$ cat src/rtl/axis_frame_sink.sv
// rtl/axis_frame_sink.sv - AXI-Stream video frame sink with framing checks, checksum and frame statistics.
// Optional AXIS_SINK_BACKPRESSURE_EN adds LFSR-driven tready throttling.
module axis_frame_sink #(
    parameter int DATA_WIDTH = 64,
    parameter int USER_WIDTH = 4
) (
    input  logic                  aclk,
    input  logic                  aclk_reset_n,
    input  logic                  s_axis_tvalid,
    output logic                  s_axis_tready,
    input  logic [DATA_WIDTH-1:0] s_axis_tdata,
    input  logic [USER_WIDTH-1:0] s_axis_tuser,
    input  logic                  s_axis_tlast,
    input  logic                  cfg_enable,
    input  logic [15:0]           cfg_line_beats,
    input  logic [15:0]           cfg_frame_lines,
    input  logic                  stat_clear,
    output logic                  frame_done,
    output logic [31:0]           frame_count,
    output logic [31:0]           frame_checksum,
    output logic                  err_sof,
    output logic                  err_line,
    output logic                  err_frame
);

    typedef enum logic [1:0] {
        WAIT_SOF = 2'd0,
        IN_LINE  = 2'd1,
        WAIT_SOL = 2'd2
    } state_t;

    state_t      state_q, state_d;
    logic [15:0] beat_cnt_q, beat_cnt_d;
    logic [15:0] line_cnt_q, line_cnt_d;
    logic [31:0] csum_q, csum_d;
    logic [31:0] count_q, count_d;
    logic [31:0] fcsum_q, fcsum_d;
    logic        done_q, done_d;
    logic        err_sof_q, err_sof_d;
    logic        err_line_q, err_line_d;
    logic        err_frame_q, err_frame_d;

    logic        throttle;
    logic        accept;
    logic        in_frame;
    logic        sof, eof, sol, eol;
    logic [15:0] base_beat, base_line;
    logic [31:0] base_csum;
    logic [15:0] beats_incl, lines_incl;
    logic [31:0] csum_incl;

`ifdef AXIS_SINK_BACKPRESSURE_EN
    logic [15:0] lfsr_q;

    always_ff @(posedge aclk or negedge aclk_reset_n) begin
        if (!aclk_reset_n) begin
            lfsr_q <= 16'hACE1;
        end else begin
            lfsr_q <= {lfsr_q[14:0], lfsr_q[15] ^ lfsr_q[13] ^ lfsr_q[12] ^ lfsr_q[10]};
        end
    end

    assign throttle = (lfsr_q[1:0] == 2'b00);
`else
    assign throttle = 1'b0;
`endif

    // Ready is held low during reset even though WAIT_SOF would otherwise follow cfg_enable.
    assign s_axis_tready = aclk_reset_n && !throttle &&
                           ((state_q == WAIT_SOF) ? cfg_enable : 1'b1);

    assign accept   = s_axis_tvalid && s_axis_tready;
    assign in_frame = (state_q != WAIT_SOF);
    assign sof      = s_axis_tuser[0];
    assign eof      = s_axis_tuser[1];
    assign sol      = s_axis_tuser[2];
    assign eol      = s_axis_tuser[3];

    // A SOF beat always restarts the frame as beat 0, whichever state it arrives in.
    assign base_beat  = sof ? 16'd0 : beat_cnt_q;
    assign base_line  = sof ? 16'd0 : line_cnt_q;
    assign base_csum  = sof ? 32'd0 : csum_q;
    assign beats_incl = (base_beat == 16'hFFFF) ? base_beat : base_beat + 16'd1;
    assign lines_incl = !eol ? base_line :
                        ((base_line == 16'hFFFF) ? base_line : base_line + 16'd1);
    assign csum_incl  = base_csum + s_axis_tdata[31:0] + s_axis_tdata[63:32];

    always_comb begin
        state_d     = state_q;
        beat_cnt_d  = beat_cnt_q;
        line_cnt_d  = line_cnt_q;
        csum_d      = csum_q;
        fcsum_d     = fcsum_q;
        done_d      = 1'b0;
        count_d     = stat_clear ? 32'd0 : count_q;
        err_sof_d   = stat_clear ? 1'b0 : err_sof_q;
        err_line_d  = stat_clear ? 1'b0 : err_line_q;
        err_frame_d = stat_clear ? 1'b0 : err_frame_q;

        if (accept) begin
            if (s_axis_tlast && !eol) begin
                err_line_d = 1'b1;
            end
            if (!in_frame && !sof) begin
                err_sof_d = 1'b1;
            end else begin
                if (in_frame && sof) begin
                    err_sof_d = 1'b1;
                end
                csum_d = csum_incl;
                if (eol) begin
                    if ((beats_incl != cfg_line_beats) || !s_axis_tlast) begin
                        err_line_d = 1'b1;
                    end
                    beat_cnt_d = 16'd0;
                    line_cnt_d = lines_incl;
                end else begin
                    beat_cnt_d = beats_incl;
                end

                if (eof) begin
                    if ((lines_incl != cfg_frame_lines) || !eol) begin
                        err_frame_d = 1'b1;
                    end
                    done_d     = 1'b1;
                    fcsum_d    = csum_incl;
                    count_d    = count_d + 32'd1;
                    state_d    = WAIT_SOF;
                    beat_cnt_d = 16'd0;
                    line_cnt_d = 16'd0;
                    csum_d     = 32'd0;
                end else if (eol) begin
                    state_d = WAIT_SOL;
                end else if (sof || sol || (state_q == IN_LINE)) begin
                    state_d = IN_LINE;
                end
            end
        end
    end

    always_ff @(posedge aclk or negedge aclk_reset_n) begin
        if (!aclk_reset_n) begin
            state_q     <= WAIT_SOF;
            beat_cnt_q  <= 16'd0;
            line_cnt_q  <= 16'd0;
            csum_q      <= 32'd0;
            count_q     <= 32'd0;
            fcsum_q     <= 32'd0;
            done_q      <= 1'b0;
            err_sof_q   <= 1'b0;
            err_line_q  <= 1'b0;
            err_frame_q <= 1'b0;
        end else begin
            state_q     <= state_d;
            beat_cnt_q  <= beat_cnt_d;
            line_cnt_q  <= line_cnt_d;
            csum_q      <= csum_d;
            count_q     <= count_d;
            fcsum_q     <= fcsum_d;
            done_q      <= done_d;
            err_sof_q   <= err_sof_d;
            err_line_q  <= err_line_d;
            err_frame_q <= err_frame_d;
        end
    end

    assign frame_done     = done_q;
    assign frame_count    = count_q;
    assign frame_checksum = fcsum_q;
    assign err_sof        = err_sof_q;
    assign err_line       = err_line_q;
    assign err_frame      = err_frame_q;

endmodule

$ cat config.mk
export PLATFORM = asap7
export DESIGN_NAME = axis_frame_sink
export DESIGN_NICKNAME = d
export VERILOG_FILES = /design/src/rtl/axis_frame_sink.sv
export SDC_FILE = /design/constraint.sdc
export NUM_CORES = 1
export LEC_CHECK = 0
export BUFFER_PORTS_ARGS = -buffer_cell BUFx2_ASAP7_75t_R
export CORE_ASPECT_RATIO = 0.9
export CORE_MARGIN = 1
export CORE_UTILIZATION = 25
export CORNER = TC
export DETAILED_ROUTE_END_ITERATION = 10
export HOLD_SLACK_MARGIN = 5.0
export SLEW_MARGIN = 20
export SYNTH_ARGS = -nofsm -noshare
export SYNTH_HDL_FRONTEND = slang
export SYNTH_SLANG_ARGS = --single-unit
$ cat constraint.sdc
# times in ps, capacitances in fF
create_clock -name aclk -period 740 [get_ports aclk]
set_input_delay 74 -clock aclk [delete_from_list [all_inputs] [get_ports aclk]]
set_output_delay 74 -clock aclk [all_outputs]
set_load 1 [all_outputs]
$ cat asap7_excerpts/config.mk
# Some lines of asap7/config.mk
# The design's config.mk overrides what is set with ?=.
export DONT_USE_CELLS          = *x1p*_ASAP7* *xp*_ASAP7*
export DONT_USE_CELLS          += SDF* ICG*
export PLACE_DENSITY ?= 0.60
export MIN_ROUTING_LAYER       ?= M2
export MIN_CLK_ROUTING_LAYER   ?= M4
export MAX_ROUTING_LAYER       ?= M7
$ cat asap7_excerpts/tech.lef
# Some lines of asap7/lef/asap7_tech_1x_201209.lef
LAYER M2
  TYPE ROUTING ;
  DIRECTION HORIZONTAL ;
  WIDTH 0.018 ;
  PITCH 0.045 0.036 ;
END M2
LAYER M3
  TYPE ROUTING ;
  DIRECTION VERTICAL ;
  PITCH 0.036 ;
  WIDTH 0.018 ;
END M3
LAYER M4
  TYPE ROUTING ;
  DIRECTION HORIZONTAL ;
  PITCH 0.048 ;
  WIDTH 0.024 ;
END M4
LAYER M5
  TYPE ROUTING ;
  DIRECTION VERTICAL ;
  PITCH 0.048 ;
  WIDTH 0.024 ;
END M5
LAYER M6
  TYPE ROUTING ;
  DIRECTION HORIZONTAL ;
  PITCH 0.064 ;
  WIDTH 0.032 ;
END M6
LAYER M7
  TYPE ROUTING ;
  DIRECTION VERTICAL ;
  PITCH 0.064 ;
  WIDTH 0.032 ;
  TYPE ROUTING ;
  DIRECTION VERTICAL ;
END M7
# Some lines of asap7/lef/asap7sc7p5t_28_R_1x_220121a.lef
SITE asap7sc7p5t
  CLASS CORE ;
  SIZE 0.054 BY 0.270 ;
END asap7sc7p5t
$ cat asap7_excerpts/setRC.tcl
# Some lines of asap7/setRC.tcl
# kohm/um and fF/um, for estimates until the routed wires are extracted.
set_layer_rc -layer M2 -resistance 4.62311E-02 -capacitance 1.84542E-01
set_layer_rc -layer M3 -resistance 3.63251E-02 -capacitance 1.53955E-01
set_layer_rc -layer M4 -resistance 2.03083E-02 -capacitance 1.89434E-01
set_layer_rc -layer M5 -resistance 1.93005E-02 -capacitance 1.71593E-01
set_layer_rc -layer M6 -resistance 1.18619E-02 -capacitance 1.76146E-01
set_layer_rc -layer M7 -resistance 1.25311E-02 -capacitance 1.47030E-01
set_wire_rc -signal -resistance 3.23151E-02 -capacitance 1.73323E-01
set_wire_rc -clock -resistance 5.13971E-02 -capacitance 1.44549E-01
$ cat asap7_excerpts/cells.lib
/* An excerpt, not the whole library; the values are those that the flow read. Cells: for some kinds
   of gate, the type with the most instances after synthesis of the first run. Some cells of the
   worst setup path after layout of the first run are included. Delay tables are given for some arcs
   of that path, cut to the rows and columns near its slews and loads. Of an arc's conditions, only
   those that set its delay on the path are kept. Units and nominal conditions, the same in each
   file, are given once. Other cells, attributes and tables are omitted. */
/* asap7/lib/NLDM/asap7sc7p5t_INVBUF_RVT_TT_nldm_220122.lib.gz */
library (asap7sc7p5t_INVBUF_RVT_TT_nldm_211120) {
  delay_model : table_lookup;
  capacitive_load_unit (1,ff);
  leakage_power_unit : "1pW";
  time_unit : "1ps";
  voltage_unit : "1V";
  nom_temperature : 25;
  nom_voltage : 0.7;
  operating_conditions (PVT_0P7V_25C) {
    process : 1;
    temperature : 25;
    voltage : 0.7;
  }
  lu_table_template (delay_template_7x7_x1) {
    variable_1 : input_net_transition;
    variable_2 : total_output_net_capacitance;
  }
  cell (BUFx3_ASAP7_75t_R) {
    area : 0.08748;
    pin (Y) {
      direction : output;
      function : "A";
      max_capacitance : 92.16;
      timing () {
        related_pin : "A";
        timing_sense : positive_unate;
        timing_type : combinational;
        cell_rise (delay_template_7x7_x1) {
          index_1 ("5, 10, 20, 40, 80, 160");
          index_2 ("11.52, 23.04, 46.08");
          values ( \
            "29.8402, 45.2127, 75.7325", \
            "31.6066, 46.9681, 77.5072", \
            "34.7612, 50.1283, 80.6707", \
            "40.228, 55.5787, 85.9752", \
            "47.4627, 62.842, 93.3083", \
            "57.2867, 72.6131, 103.187" \
          );
        }
      }
    }
    pin (A) {
      direction : input;
      capacitance : 0.62959;
    }
  }
  cell (INVx1_ASAP7_75t_R) {
    area : 0.04374;
    leakage_power () {
      value : 51.1588;
    }
    pin (Y) {
      direction : output;
      function : "!A";
      max_capacitance : 46.08;
    }
    pin (A) {
      direction : input;
      capacitance : 0.619928;
    }
  }
}
/* asap7/lib/NLDM/asap7sc7p5t_OA_RVT_TT_nldm_211120.lib.gz */
library (asap7sc7p5t_OA_RVT_TT_nldm_211120) {
  lu_table_template (delay_template_7x7_x1) {
    variable_1 : input_net_transition;
    variable_2 : total_output_net_capacitance;
  }
  cell (OA21x2_ASAP7_75t_R) {
    area : 0.10206;
    pin (Y) {
      direction : output;
      function : "(A1 * B) + (A2 * B)";
      max_capacitance : 92.16;
      timing () {
        related_pin : "B";
        timing_sense : positive_unate;
        timing_type : combinational;
        when : "(A1 * !A2)";
        cell_fall (delay_template_7x7_x1) {
          index_1 ("10, 20");
          index_2 ("1.44, 2.88");
          values ( \
            "18.7101, 21.695", \
            "22.3075, 25.2924" \
          );
        }
      }
    }
    pin (A1) {
      direction : input;
      capacitance : 0.554684;
    }
    pin (A2) {
      direction : input;
      capacitance : 0.584891;
    }
    pin (B) {
      direction : input;
      capacitance : 0.572654;
    }
  }
}
/* asap7/lib/NLDM/asap7sc7p5t_SEQ_RVT_TT_nldm_220123.lib */
library (asap7sc7p5t_SEQ_RVT_TT_nldm_220123) {
  cell (DFFASRHQNx1_ASAP7_75t_R) {
    area : 0.37908;
    leakage_power () {
      value : 288.555;
    }
    pin (QN) {
      direction : output;
      function : "IQN";
      max_capacitance : 46.08;
    }
    pin (CLK) {
      direction : input;
      capacitance : 0.462899;
    }
    pin (D) {
      direction : input;
      capacitance : 0.561679;
    }
    pin (RESETN) {
      direction : input;
      capacitance : 0.73979;
    }
    pin (SETN) {
      direction : input;
      capacitance : 1.07945;
    }
    ff (IQN,IQNN) {
      clear : "!SETN";
      clocked_on : "CLK";
      next_state : "!D";
      preset : "!RESETN";
    }
  }
}
/* asap7/lib/NLDM/asap7sc7p5t_SIMPLE_RVT_TT_nldm_211120.lib.gz */
library (asap7sc7p5t_SIMPLE_RVT_TT_nldm_211120) {
  lu_table_template (delay_template_7x7_x1) {
    variable_1 : input_net_transition;
    variable_2 : total_output_net_capacitance;
  }
  cell (FAx1_ASAP7_75t_R) {
    area : 0.20412;
    pin (CON) {
      direction : output;
      function : "(!A * !B) + (!A * !CI) + (!B * !CI)";
      max_capacitance : 46.08;
    }
    pin (SN) {
      direction : output;
      function : "(A * B * !CI) + (A * !B * CI) + (!A * B * CI) + (!A * !B * !CI)";
      max_capacitance : 46.08;
      timing () {
        related_pin : "CI";
        timing_sense : positive_unate;
        timing_type : combinational;
        when : "(!A * B)";
        cell_fall (delay_template_7x7_x1) {
          index_1 ("20, 40, 80");
          index_2 ("1.44, 2.88, 5.76, 11.52");
          values ( \
            "54.6979, 82.2491, 136.04, 243.568", \
            "60.9557, 88.4718, 142.082, 249.458", \
            "72.532, 101.212, 154.739, 262.214" \
          );
        }
      }
    }
    pin (A) {
      direction : input;
      capacitance : 1.82696;
    }
    pin (B) {
      direction : input;
      capacitance : 1.99671;
    }
    pin (CI) {
      direction : input;
      capacitance : 1.49446;
    }
  }
  cell (NOR2x1_ASAP7_75t_R) {
    area : 0.08748;
    leakage_power () {
      value : 82.0628;
    }
    pin (Y) {
      direction : output;
      function : "(!A * !B)";
      max_capacitance : 46.08;
    }
    pin (A) {
      direction : input;
      capacitance : 1.00136;
    }
    pin (B) {
      direction : input;
      capacitance : 1.01718;
    }
  }
  cell (OR3x1_ASAP7_75t_R) {
    area : 0.08748;
    leakage_power () {
      value : 98.7865;
    }
    pin (Y) {
      direction : output;
      function : "(A) + (B) + (C)";
      max_capacitance : 46.08;
    }
    pin (A) {
      direction : input;
      capacitance : 0.591509;
    }
    pin (B) {
      direction : input;
      capacitance : 0.553062;
    }
    pin (C) {
      direction : input;
      capacitance : 0.553348;
    }
  }
  cell (OR4x1_ASAP7_75t_R) {
    area : 0.10206;
    pin (Y) {
      direction : output;
      function : "(A) + (B) + (C) + (D)";
      max_capacitance : 46.08;
      timing () {
        related_pin : "D";
        timing_sense : positive_unate;
        timing_type : combinational;
        cell_fall (delay_template_7x7_x1) {
          index_1 ("10, 20");
          index_2 ("0.72, 1.44, 2.88");
          values ( \
            "37.6846, 41.7428, 48.3407", \
            "39.549, 43.6281, 50.2253" \
          );
        }
      }
    }
    pin (A) {
      direction : input;
      capacitance : 0.596175;
    }
    pin (B) {
      direction : input;
      capacitance : 0.551855;
    }
    pin (C) {
      direction : input;
      capacitance : 0.547777;
    }
    pin (D) {
      direction : input;
      capacitance : 0.567232;
    }
  }
  cell (XNOR2x2_ASAP7_75t_R) {
    area : 0.16038;
    leakage_power () {
      value : 236.537;
    }
    pin (Y) {
      direction : output;
      function : "(A * B) + (!A * !B)";
      max_capacitance : 92.16;
      timing () {
        related_pin : "B";
        timing_sense : positive_unate;
        timing_type : combinational;
        when : "A";
        cell_fall (delay_template_7x7_x1) {
          index_1 ("10, 20");
          index_2 ("1.44, 2.88");
          values ( \
            "27.3931, 31.0147", \
            "29.8218, 33.4497" \
          );
        }
      }
    }
    pin (A) {
      direction : input;
      capacitance : 0.972655;
    }
    pin (B) {
      direction : input;
      capacitance : 0.940348;
    }
  }
}
# Cells and area after synthesis of the first run, for the excerpt's cell types
[synth_cell_usage]
columns = ["lib_cell", "n", "total_area_um2"]
rows = [
  ["DFFASRHQNx1", 134, 50.797],
  ["INVx1", 119, 5.205],
  ["XNOR2x2", 91, 14.595],
  ["NOR2x1", 79, 6.911],
  ["OR3x1", 69, 6.036],
  ["OA21x2", 62, 6.328],
  ["OR4x1", 37, 3.776],
  ["FAx1", 32, 6.532],
  ["BUFx3", 5, 0.437],
  ["other types (39)", 463, 52.678],
  ["total", 1091, 153.294],
]

# Worst setup path after layout of the first run, arc by arc
# Extracted parasitics: loads include the wires, and delays are computed at the effective capacitance, not at the whole load.
[layout_path_start]
kind = "input to register"
input_arrival_ps = 74.0
[layout_arcs]
columns = ["lib_cell", "arc", "edge_in_out", "input_wire_delay_ps", "in_slew_ps", "fanout", "load_cap_fF", "cell_delay_ps", "out_arrival_ps"]
rows = [
  ["BUFx3", "A->Y", "rise->rise", 0.2, 0.7, 18, 23.92, 36.5, 110.7],
  ["BUFx3", "A->Y", "rise->rise", 14.9, 93.0, 16, 19.36, 54.6, 180.1],
  ["NOR2x1", "B->Y", "rise->fall", 10.9, 75.2, 1, 1.63, 26.3, 217.3],
  ["FAx1", "CI->SN", "fall->fall", 0.2, 28.4, 4, 4.21, 108.6, 326.1],
  ["OA22x2", "A2->Y", "fall->fall", 0.2, 125.1, 3, 2.33, 53.9, 380.2],
  ["OR4x1", "D->Y", "fall->fall", 0.2, 18.5, 1, 0.99, 40.8, 421.2],
  ["OA221x2", "B1->Y", "fall->fall", 0.1, 15.9, 1, 0.81, 32.4, 453.8],
  ["OA21x2", "B->Y", "fall->fall", 0.1, 11.3, 3, 2.87, 21.8, 475.6],
  ["OA211x2", "A1->Y", "fall->fall", 0.7, 16.9, 3, 3.04, 38.6, 515.0],
  ["OA221x2", "A1->Y", "fall->fall", 0.5, 21.3, 1, 0.99, 38.8, 554.3],
  ["XNOR2x2", "B->Y", "fall->fall", 0.1, 11.9, 2, 2.36, 30.1, 584.5],
  ["OAI22x1", "B2->Y", "fall->rise", 0.1, 15.3, 1, 0.67, 15.2, 599.8],
]
[layout_capture]
arrival_time_ps = 599.9
t_required_ps = 791.1
path_slack_ps = 191.2

==> reports/qor.yml, run 1 <==
placement_rows: 86
synth_cell_type_count: 48
critPathMaxFanout: 18
drive_gt1_share_pct: 39.6
gp_congestion: 0.565
criticalPathCategory: "in -> reg"
dpl-instance-area_sq_um: 175
htree_levels: 4
p_int_uw: 697
die_x_um: 28.1
power_frac_clock_pct: 25.1
clkTransAtPathRegs_ps: 13
synth_warnings: 1
synth-async-reset-ratio_pct: 100
pre_cts_ws_ps: 127
cts_setup_buffers: 0
synthFlopType: "DFFASRHQNx1"
hold_viol: 0
syn_area_sq_um: 153
die_area_sq_um: 716
peakVddDrop_mv: 1.71
grt_pass1_wl_mm: 5.91
final-setup-viol-count: 0
swShare_pct: 37.9
combPwrFrac_pct: 49.4
syn2layout_area_growth_pct: 18.9
netlist_instances: 1091
routed_wl_mm: 3.90
switchingPower_uw: 425
wire_per_inst_um: 2.42
antenna_cells: 0
worst_setup_path_end_kind: "flip-flop"
yosysSeqAreaShare_pct: 33.1
grt_pass1_vias: 10600
cts_buffers: 17
cap_violations: 0
arrival_ps: 600
grt.total_usage_pct: 6.67
clock_sinks: 134
cts_resized: 0
initial_core_util_pct: 25.4
ant_nets: 0
synth_top_area_share_pct: 33.1
worst_clock_skew_ps: 12.6
worstMarginPinSlew_ps: 222
dp_hpwl_mm: 3.02
rsz0062_at_grt: "no"
cp_data_required_time_ps: 791
grt_max_degree: 58
io_pins: 175
final_common_cell: "BUFx2"
final_cell_area_sq_um: 182
setup_slack_ps: 191
slew_viol_final: 0
tns_ps: 0
power_frac_seq_pct: 25.5
final_nets: 1519
min-delay-path-class: "in -> async"
cts_tree: "done"
clock.fmax_mhz: 1820
synth_top_area_cell: "DFFASRHQNx1"
core_sq_um: 604
vias: 11400
power_mw: 1.12
synth_seq_cells: 134
final_cell_mix: "174 x BUFx2, 134 x DFFASRHQNx1, 134 x TIEHIx1"
dr.first_iter.drc_count: 169
start_kind: "input pin"
root_buffer: "BUFx8"
drc: 0
power.density_mw_per_mm2: 6150
dr.pass1.iters: 3
status: "complete, no violations"
die_h_um: 25.5
fin_crit_sh_pct: 74.2
min_period_ps: 549
avgSynthCellArea_sq_um: 0.141
clk_path_buf_depth: 2
clk_latency_ps: 88
routed_via_density: 7.07
maxSlewHeadroom_pct: 30.5
synth_area_leaders: "DFFASRHQNx1 33%, XNOR2x2 9.5%, NOR2x1 4.5%, FAx1 4.3%, OA21x2 4.1%"
port_buffers: 174
grt_overflow: 0
leakage_nw: 130
==> layer usage <==
metal / part of all wire [%] / vias to the layer above / wire length (um) / global-route usage [%]
M1: - / 4112 / - / -
M2: 42 / 6511 / 1630 / 15.6
M3: 46 / 618 / 1790 / 12.4
M4: 7.8 / 138 / 306 / 2.34
M5: 4.3 / 2 / 168 / 2.41
M6: 0 / 0 / 0 / 0
M7: 0 / - / 0 / 0
==> final timing paths <==
check / start / slack (ps) / end / cells past startpoint
worst max-delay path: s_axis_tuser[0] / 191 / csum_q[31] / 12
worst min-delay path: aclk_reset_n / 21 / frame_checksum[7] / 2
worst max register to register: csum_q[18] / 202 / csum_q[31] / 10
worst min register to register: csum_q[1] / 58 / csum_q[1] / 1
max in group asynchronous: aclk_reset_n / 557 / frame_count[4] / 3
min in group aclk: s_axis_tvalid / 23 / err_sof / 2
==> critical path: stages <==
cell	delay (ps)
BUFx3	36
BUFx3	55
NOR2x1	26
FAx1	109
OA22x2	54
OR4x1	41
OA221x2	32
OA21x2	22
OA211x2	39
OA221x2	39
XNOR2x2	30
OAI22x1	15
==> Yosys cell counts, types with 2 or more instances <==
cell type / instances
AND2x2: 32
AND3x1: 19
AND4x1: 4
AO211x2: 2
AO21x1: 33
AO221x1: 5
AO22x1: 24
AO31x2: 3
AO32x1: 4
AOI21x1: 9
AOI221x1: 2
BUFx2: 39
BUFx3: 5
DFFASRHQNx1: 134
FAx1: 32
INVx1: 119
MAJx2: 31
NAND2x1: 55
NAND3x1: 2
NOR2x1: 79
NOR3x1: 4
OA211x2: 17
OA21x2: 62
OA221x2: 3
OA22x2: 6
OA31x2: 6
OAI21x1: 20
OAI22x1: 30
OR2x2: 45
OR3x1: 69
OR4x1: 37
OR5x1: 17
XNOR2x1: 7
XNOR2x2: 91
XOR2x2: 31
==> registers in the layout (all words and copies together) (netlist names) <==
register	cells
err_line	1
frame_done	1
line_cnt_q	16
err_sof	1
state_q	2
beat_cnt_q	16
frame_count	32
csum_q	32
err_frame	1
frame_checksum	32
==> repair_timing <==
| item | in CTS | in global routing |
|---|---|---|
| endpoints found under the hold margin | 15 | 0 |
| hold buffers | 1 | 0 |
| endpoints found under the setup margin | 0 | 0 |
==> kinds of logic (layout without fill, tap and decap cells) <==
group	count (synthesis)	after routing	share of synthesized area (%)
AND/OR/NAND/NOR	368	368	22.1
AO/OA/AOI/OAI	230	230	18.5
buffers and inverters	166	336	5.72
flip-flops	134	134	33.1
XOR/XNOR	129	129	13.6
adder cells (fa/ha/maj)	63	63	6.91
other	1	134	0.0285
==> final cells by class <==
| cell class | count | area (sq um) |
|---|---|---|
| inverters | 120 | 5.26 |
| clock inverters | 13 | 1.22 |
| multi-input cells | 790 | 93.7 |
| clock buffers | 19 | 5.55 |
| repair buffers | 184 | 13.6 |
| tie cells | 134 | 5.86 |
| flip-flops and latches | 134 | 50.8 |
| well taps | 216 | 6.30 |
| fillers | 2808 | 422 |
==> power groups by stage <==
stage,registers [mW],clock network (mW),logic [mW]
2_1_floorplan,0.281,0,0.460
3_3_place_gp,0.290,0,0.552
3_5_place_dp,0.289,0,0.555
4_1_cts,0.287,0.287,0.557
5_1_grt,0.290,0.294,0.582
6_report,0.286,0.281,0.554
==> metrics by stage <==
stage          hold slack (ps)  utilization [%]  std cells
2_1_floorplan             52.8                -       1224
3_3_place_gp              58.1             29.0       1577
3_5_place_dp              58.3             29.0       1577
4_1_cts                   10.7             30.2       1610
5_1_grt                   16.7             30.2       1610
6_report                  20.9             30.2       1610
Power figures use the tool's default switching activity.
==> run 2: changes to the inputs <==
==> constraint.sdc (replaced) <==
# times in ps, capacitances in fF
create_clock -name aclk -period 505 [get_ports aclk]
set_input_delay 50.5 -clock aclk [delete_from_list [all_inputs] [get_ports aclk]]
set_output_delay 50.5 -clock aclk [all_outputs]
set_load 1 [all_outputs]
==> reports/qor.yml, run 2 (same netlist as run 1, synthesis figures left out) <==
leakage_nw: 140
worst_hold_slack_ps: 14.8
initial_core_util_pct: 25.4
cp_num_buf_inv: 1
cp_data_required_time_ps: 562
vias: 11700
worst_setup_path_end_kind: "flip-flop"
grt_pass1_vias: 10900
fin_crit_sh_pct: 97.3
utilization_pct: 31.4
root_buffer: "BUFx8"
hold_viol: 0
grt_pass1_wl_mm: 6.06
path_delay_family: "compound AO/OA/AOI/OAI gates"
arrival_ps: 548
fillCellCount: 2846
antenna_cells: 0
tns_ps: 0
clkTransAtPathRegs_ps: 13
wire_per_inst_um: 2.37
slew_viol_final: 0
worstMarginPinSlew_ps: 168
dr.pass1.iters: 4
maxSlewHeadroom_pct: 47.5
seq_area_sq_um: 50.8
dp_cells: 1638
routed_via_density: 6.95
status: "complete, no violations"
final_nets: 1589
cts_buffers: 17
final-setup-viol-count: 0
drt-m2-wl_mm: 1.60
start_kind: "flip-flop"
die_area_sq_um: 716
io_pins: 175
multi_input_area_sq_um: 93.8
drive_gt1_share_pct: 42.6
critPathMaxFanout: 4
routed_wl_mm: 3.98
final_common_cell: "BUFx2"
grt.total_usage_pct: 6.82
core_sq_um: 604
drc: 0
die_x_um: 28.1
peakVddDrop_mv: 2.74
slowest_delay_ps: 67
worstPathCellList: "NOR2x2 -> FAx1 -> BUFx3 -> NOR2x1 -> FAx1 -> MAJx2 -> MAJx2 -> OA211x2 -> OA21x2 -> OA211x2 -> OA221x2 -> XNOR2x2 -> OAI22x1"
dp_hpwl_mm: 3.13
final_cell_area_sq_um: 189
wl_m3_mm: 1.90
power.density_mw_per_mm2: 9050
gp_congestion: 0.555
grt_max_degree: 64
worst_clock_skew_ps: 7.53
die_h_um: 25.5
final_cell_mix: "175 x BUFx2, 134 x DFFASRHQNx1, 134 x TIEHIx1"
min-delay-path-class: "in -> reg"
dr_wl_m4_um: 336
ant_nets: 0
dpl-instance-area_sq_um: 181
clock_sinks: 134
placement_rows: 86
cts_tree: "done"
cts_resized: 0
dr.first_iter.drc_count: 322
htree_levels: 4
grt_overflow: 0
clock.fmax_mhz: 2030
port_buffers: 174
criticalPathCategory: "reg -> reg"
slowest_stage: "DFFASRHQNx1"
clk_path_buf_depth: 2
final_cells: 1679
syn2layout_area_growth_pct: 23.6
cap_violations: 0
clk_latency_ps: 83
min_period_ps: 491
## run 2: cell types whose count changed in the layout (fill, tap and decap cells not counted), sizes merged
| cell | before | now |
|---|---|---|
| BUF | 203 | 275 |
| INV | 133 | 130 |
## run 2: worst paths after layout
check / start / endpoint / slack, ps / cells after the start
worst max-delay path: csum_q[1] / csum_q[31] / 14 / 13
worst min-delay path: s_axis_tuser[2] / state_q[0] / 15 / 4
worst max register to register: csum_q[1] / csum_q[31] / 14 / 13
worst min register to register: csum_q[31] / csum_q[31] / 57 / 1
max in group asynchronous: aclk_reset_n / line_cnt_q[0] / 315 / 6
min in group asynchronous: aclk_reset_n / csum_q[17] / 23 / 3
## run 2: power breakdown
| group | switching (mW) | internal, mW |
|---|---|---|
| Clock | 0.160 | 0.262 |
| Sequential | 0.0632 | 0.357 |
| Combinational | 0.406 | 0.467 |
## run 2: area by class of cell
cell class,count,share of cell area [%]
Clock buffer,21,3.20
Clock inverter,10,0.446
Inverter,120,2.78
Multi-Input combinational cell,790,49.5
Sequential cell,134,26.8
Tap cell,216,3.32
Tie cell,134,3.09
Timing Repair Buffer,254,10.8
## run 2: per-layer routing
metal,track usage [%],part of all wire (%)
M7,0,0
M6,0,0
M5,2.02,3.5
M4,2.49,8.4
M3,13.2,48
M2,15.7,40
## run 2: worst reg2reg max path: cells and delay by family, from the launching register on
family,cells,stage delay [ps]
XOR/XNOR,1,31
buffers and inverters,1,24
AO/OA/AOI/OAI,5,165
flip-flops,1,67
AND/OR/NAND/NOR,2,34
adder cells (fa/ha/maj),4,147
## run 2: per-stage QoR
step	setup slack, ps	power, mW
after floorplan	-70.9	1.09
after global placement	-24.7	1.29
after detailed placement	-32.1	1.29
after CTS	14.1	1.72
after global routing	-3.67	1.79
final	13.5	1.72
## run 2: what timing repair did
action	in CTS	in global routing
endpoints found under the setup margin	6	2
pin swaps	1	2
setup buffers	2	3
endpoints found under the hold margin	3	6
hold buffers	2	1
==> run 3: changes to the inputs <==
--- a/config.mk
+++ b/config.mk
@@ -6,12 +6,15 @@
 export NUM_CORES = 1
 export LEC_CHECK = 0
 export BUFFER_PORTS_ARGS = -buffer_cell BUFx2_ASAP7_75t_R
+export CELL_PAD_IN_SITES_DETAIL_PLACEMENT = 0
+export CELL_PAD_IN_SITES_GLOBAL_PLACEMENT = 1
 export CORE_ASPECT_RATIO = 0.9
 export CORE_MARGIN = 1
 export CORE_UTILIZATION = 25
 export CORNER = TC
 export DETAILED_ROUTE_END_ITERATION = 10
 export HOLD_SLACK_MARGIN = 5.0
+export PLACE_DENSITY_LB_ADDON = 0.1
 export SLEW_MARGIN = 20
 export SYNTH_ARGS = -nofsm -noshare
 export SYNTH_HDL_FRONTEND = slang
==> constraint.sdc (replaced) <==
# times in ps, capacitances in fF
create_clock -name aclk -period 505 [get_ports aclk]
set_input_delay 50.5 -clock aclk [delete_from_list [all_inputs] [get_ports aclk]]
set_output_delay 50.5 -clock aclk [all_outputs]
set_load 5 [all_outputs]
==> reports/qor.yml, run 3 (same netlist as run 1, synthesis figures left out) <==
htree_levels: 4
io_pins: 175
maxSlewHeadroom_pct: 37.4
cap_violations: 0
gp_congestion: 0.540
critPathMaxFanout: 5
peakVddDrop_mv: 2.50
final_nets: 1627
die_x_um: 28.1
status: "complete, no violations"
clk_path_buf_depth: 2
cp_data_required_time_ps: 562
arrival_ps: 555
root_buffer: "BUFx8"
worst_setup_path_end_kind: "flip-flop"
criticalPathCategory: "reg -> reg"
grt_max_degree: 104
core_sq_um: 604
clock_sinks: 134
dp_cells: 1675
tns_ps: 0
fillCellCount: 3011
worstMarginPinSlew_ps: 200
cts_buffers: 17
final-setup-viol-count: 0
cts_tree: "done"
leakage_nw: 145
die_area_sq_um: 716
fin_crit_sh_pct: 98.7
dr.pass1.iters: 4
initial_core_util_pct: 25.4
antenna_cells: 0
hold_viol: 0
dr.first_iter.drc_count: 255
clk_latency_ps: 84
clock.fmax_mhz: 2010
drc: 0
slew_viol_final: 0
final_common_cell: "BUFx2"
start_kind: "flip-flop"
min_period_ps: 498
grt_overflow: 0
die_h_um: 25.5
drive_gt1_share_pct: 44.1
min-delay-path-class: "in -> reg"
port_buffers: 174
worst_clock_skew_ps: 7.75
routed_via_density: 6.73
final_cell_mix: "174 x BUFx2, 134 x DFFASRHQNx1, 134 x TIEHIx1"
clkTransAtPathRegs_ps: 13
routed_wl_mm: 4.26
final_cells: 1718
grt.total_usage_pct: 7.29
grt_pass1_vias: 10800
placement_rows: 86
ant_nets: 0
dp_hpwl_mm: 3.29
vias: 11600
rsz0062_at_grt: "yes"
wire_per_inst_um: 2.48
syn2layout_area_growth_pct: 25.7
power.density_mw_per_mm2: 9400
grt_pass1_wl_mm: 6.36
[run 3: cell types whose count changed in the layout (fill, tap and decap cells not counted), sizes merged]
cell     previous run  this run
BUF               275       309
INV               130       133
CKINVDC             0         2
[run 3: final timing paths]
| check | from | to | slack (ps) | depth (start not counted) |
|---|---|---|---|---|
| min in group asynchronous | aclk_reset_n | line_cnt_q[11] | 21 | 2 |
| worst min-delay path | s_axis_tuser[2] | state_q[0] | 16 | 4 |
| max in group asynchronous | aclk_reset_n | csum_q[20] | 353 | 3 |
| worst max register to register | csum_q[2] | csum_q[31] | 7 | 12 |
| worst max-delay path | csum_q[2] | csum_q[31] | 7 | 12 |
| worst min register to register | csum_q[31] | csum_q[31] | 57 | 1 |
[run 3: repair_timing]
item	4_1_cts	5_1_grt
hold buffers	2	0
endpoints found under the hold margin	2	0
pin swaps	6	19
setup buffers	3	6
endpoints found under the setup margin	16	20
gates resized for setup	0	1
[run 3: worst max-delay path, stage by stage (launching register included)]
cell	delay (ps)
DFFASRHQNx1	68
NOR2x2	17
FAx1	78
INVx1	24
FAx1	27
MAJx2	34
MAJx2	27
OA211x2	38
OA21x2	30
OA211x2	39
OA221x2	41
XNOR2x2	30
OAI22x1	15
[run 3: metrics by stage]
stage	total power, mW	area [sq um]	setup WS (ps)	util, %	hold slack, ps
2_1_floorplan	1.15	161	-70.9	-	29.3
3_3_place_gp	1.40	185	-38.6	30.5	57.3
3_5_place_dp	1.40	185	-43.4	30.5	57.5
4_1_cts	1.83	192	-1.12	31.8	10.4
5_1_grt	1.89	193	-15.8	31.9	11.0
6_report	1.81	193	6.78	31.9	15.5
[run 3: final cells by class]
| type | instances | area [sq um] | share of cell area (%) |
|---|---|---|---|
| Inverter | 120 | 5.26 | 2.73 |
| Clock buffer | 17 | 5.31 | 2.75 |
| Tap cell | 216 | 6.30 | 3.27 |
| Timing Repair Buffer | 292 | 23.5 | 12.2 |
| Multi-Input combinational cell | 790 | 93.8 | 48.7 |
| Sequential cell | 134 | 50.8 | 26.4 |
| Tie cell | 134 | 5.86 | 3.04 |
| Clock inverter | 15 | 1.91 | 0.991 |
[run 3: power by group]
part           internal, mW  switching [mW]
logic                 0.502           0.476
registers             0.356          0.0621
clock network         0.241           0.174
total                  1.10           0.713
[run 3: per-layer routing]
metal | wire [um] | track usage, % | up-vias
M7 | 0 | 0 | -
M2 | 1990 | 18.5 | 6676
M1 | - | - | 4328
M5 | 126 | 2.23 | 0
M6 | 0 | 0 | 0
M4 | 228 | 1.87 | 120
M3 | 1920 | 13.2 | 435
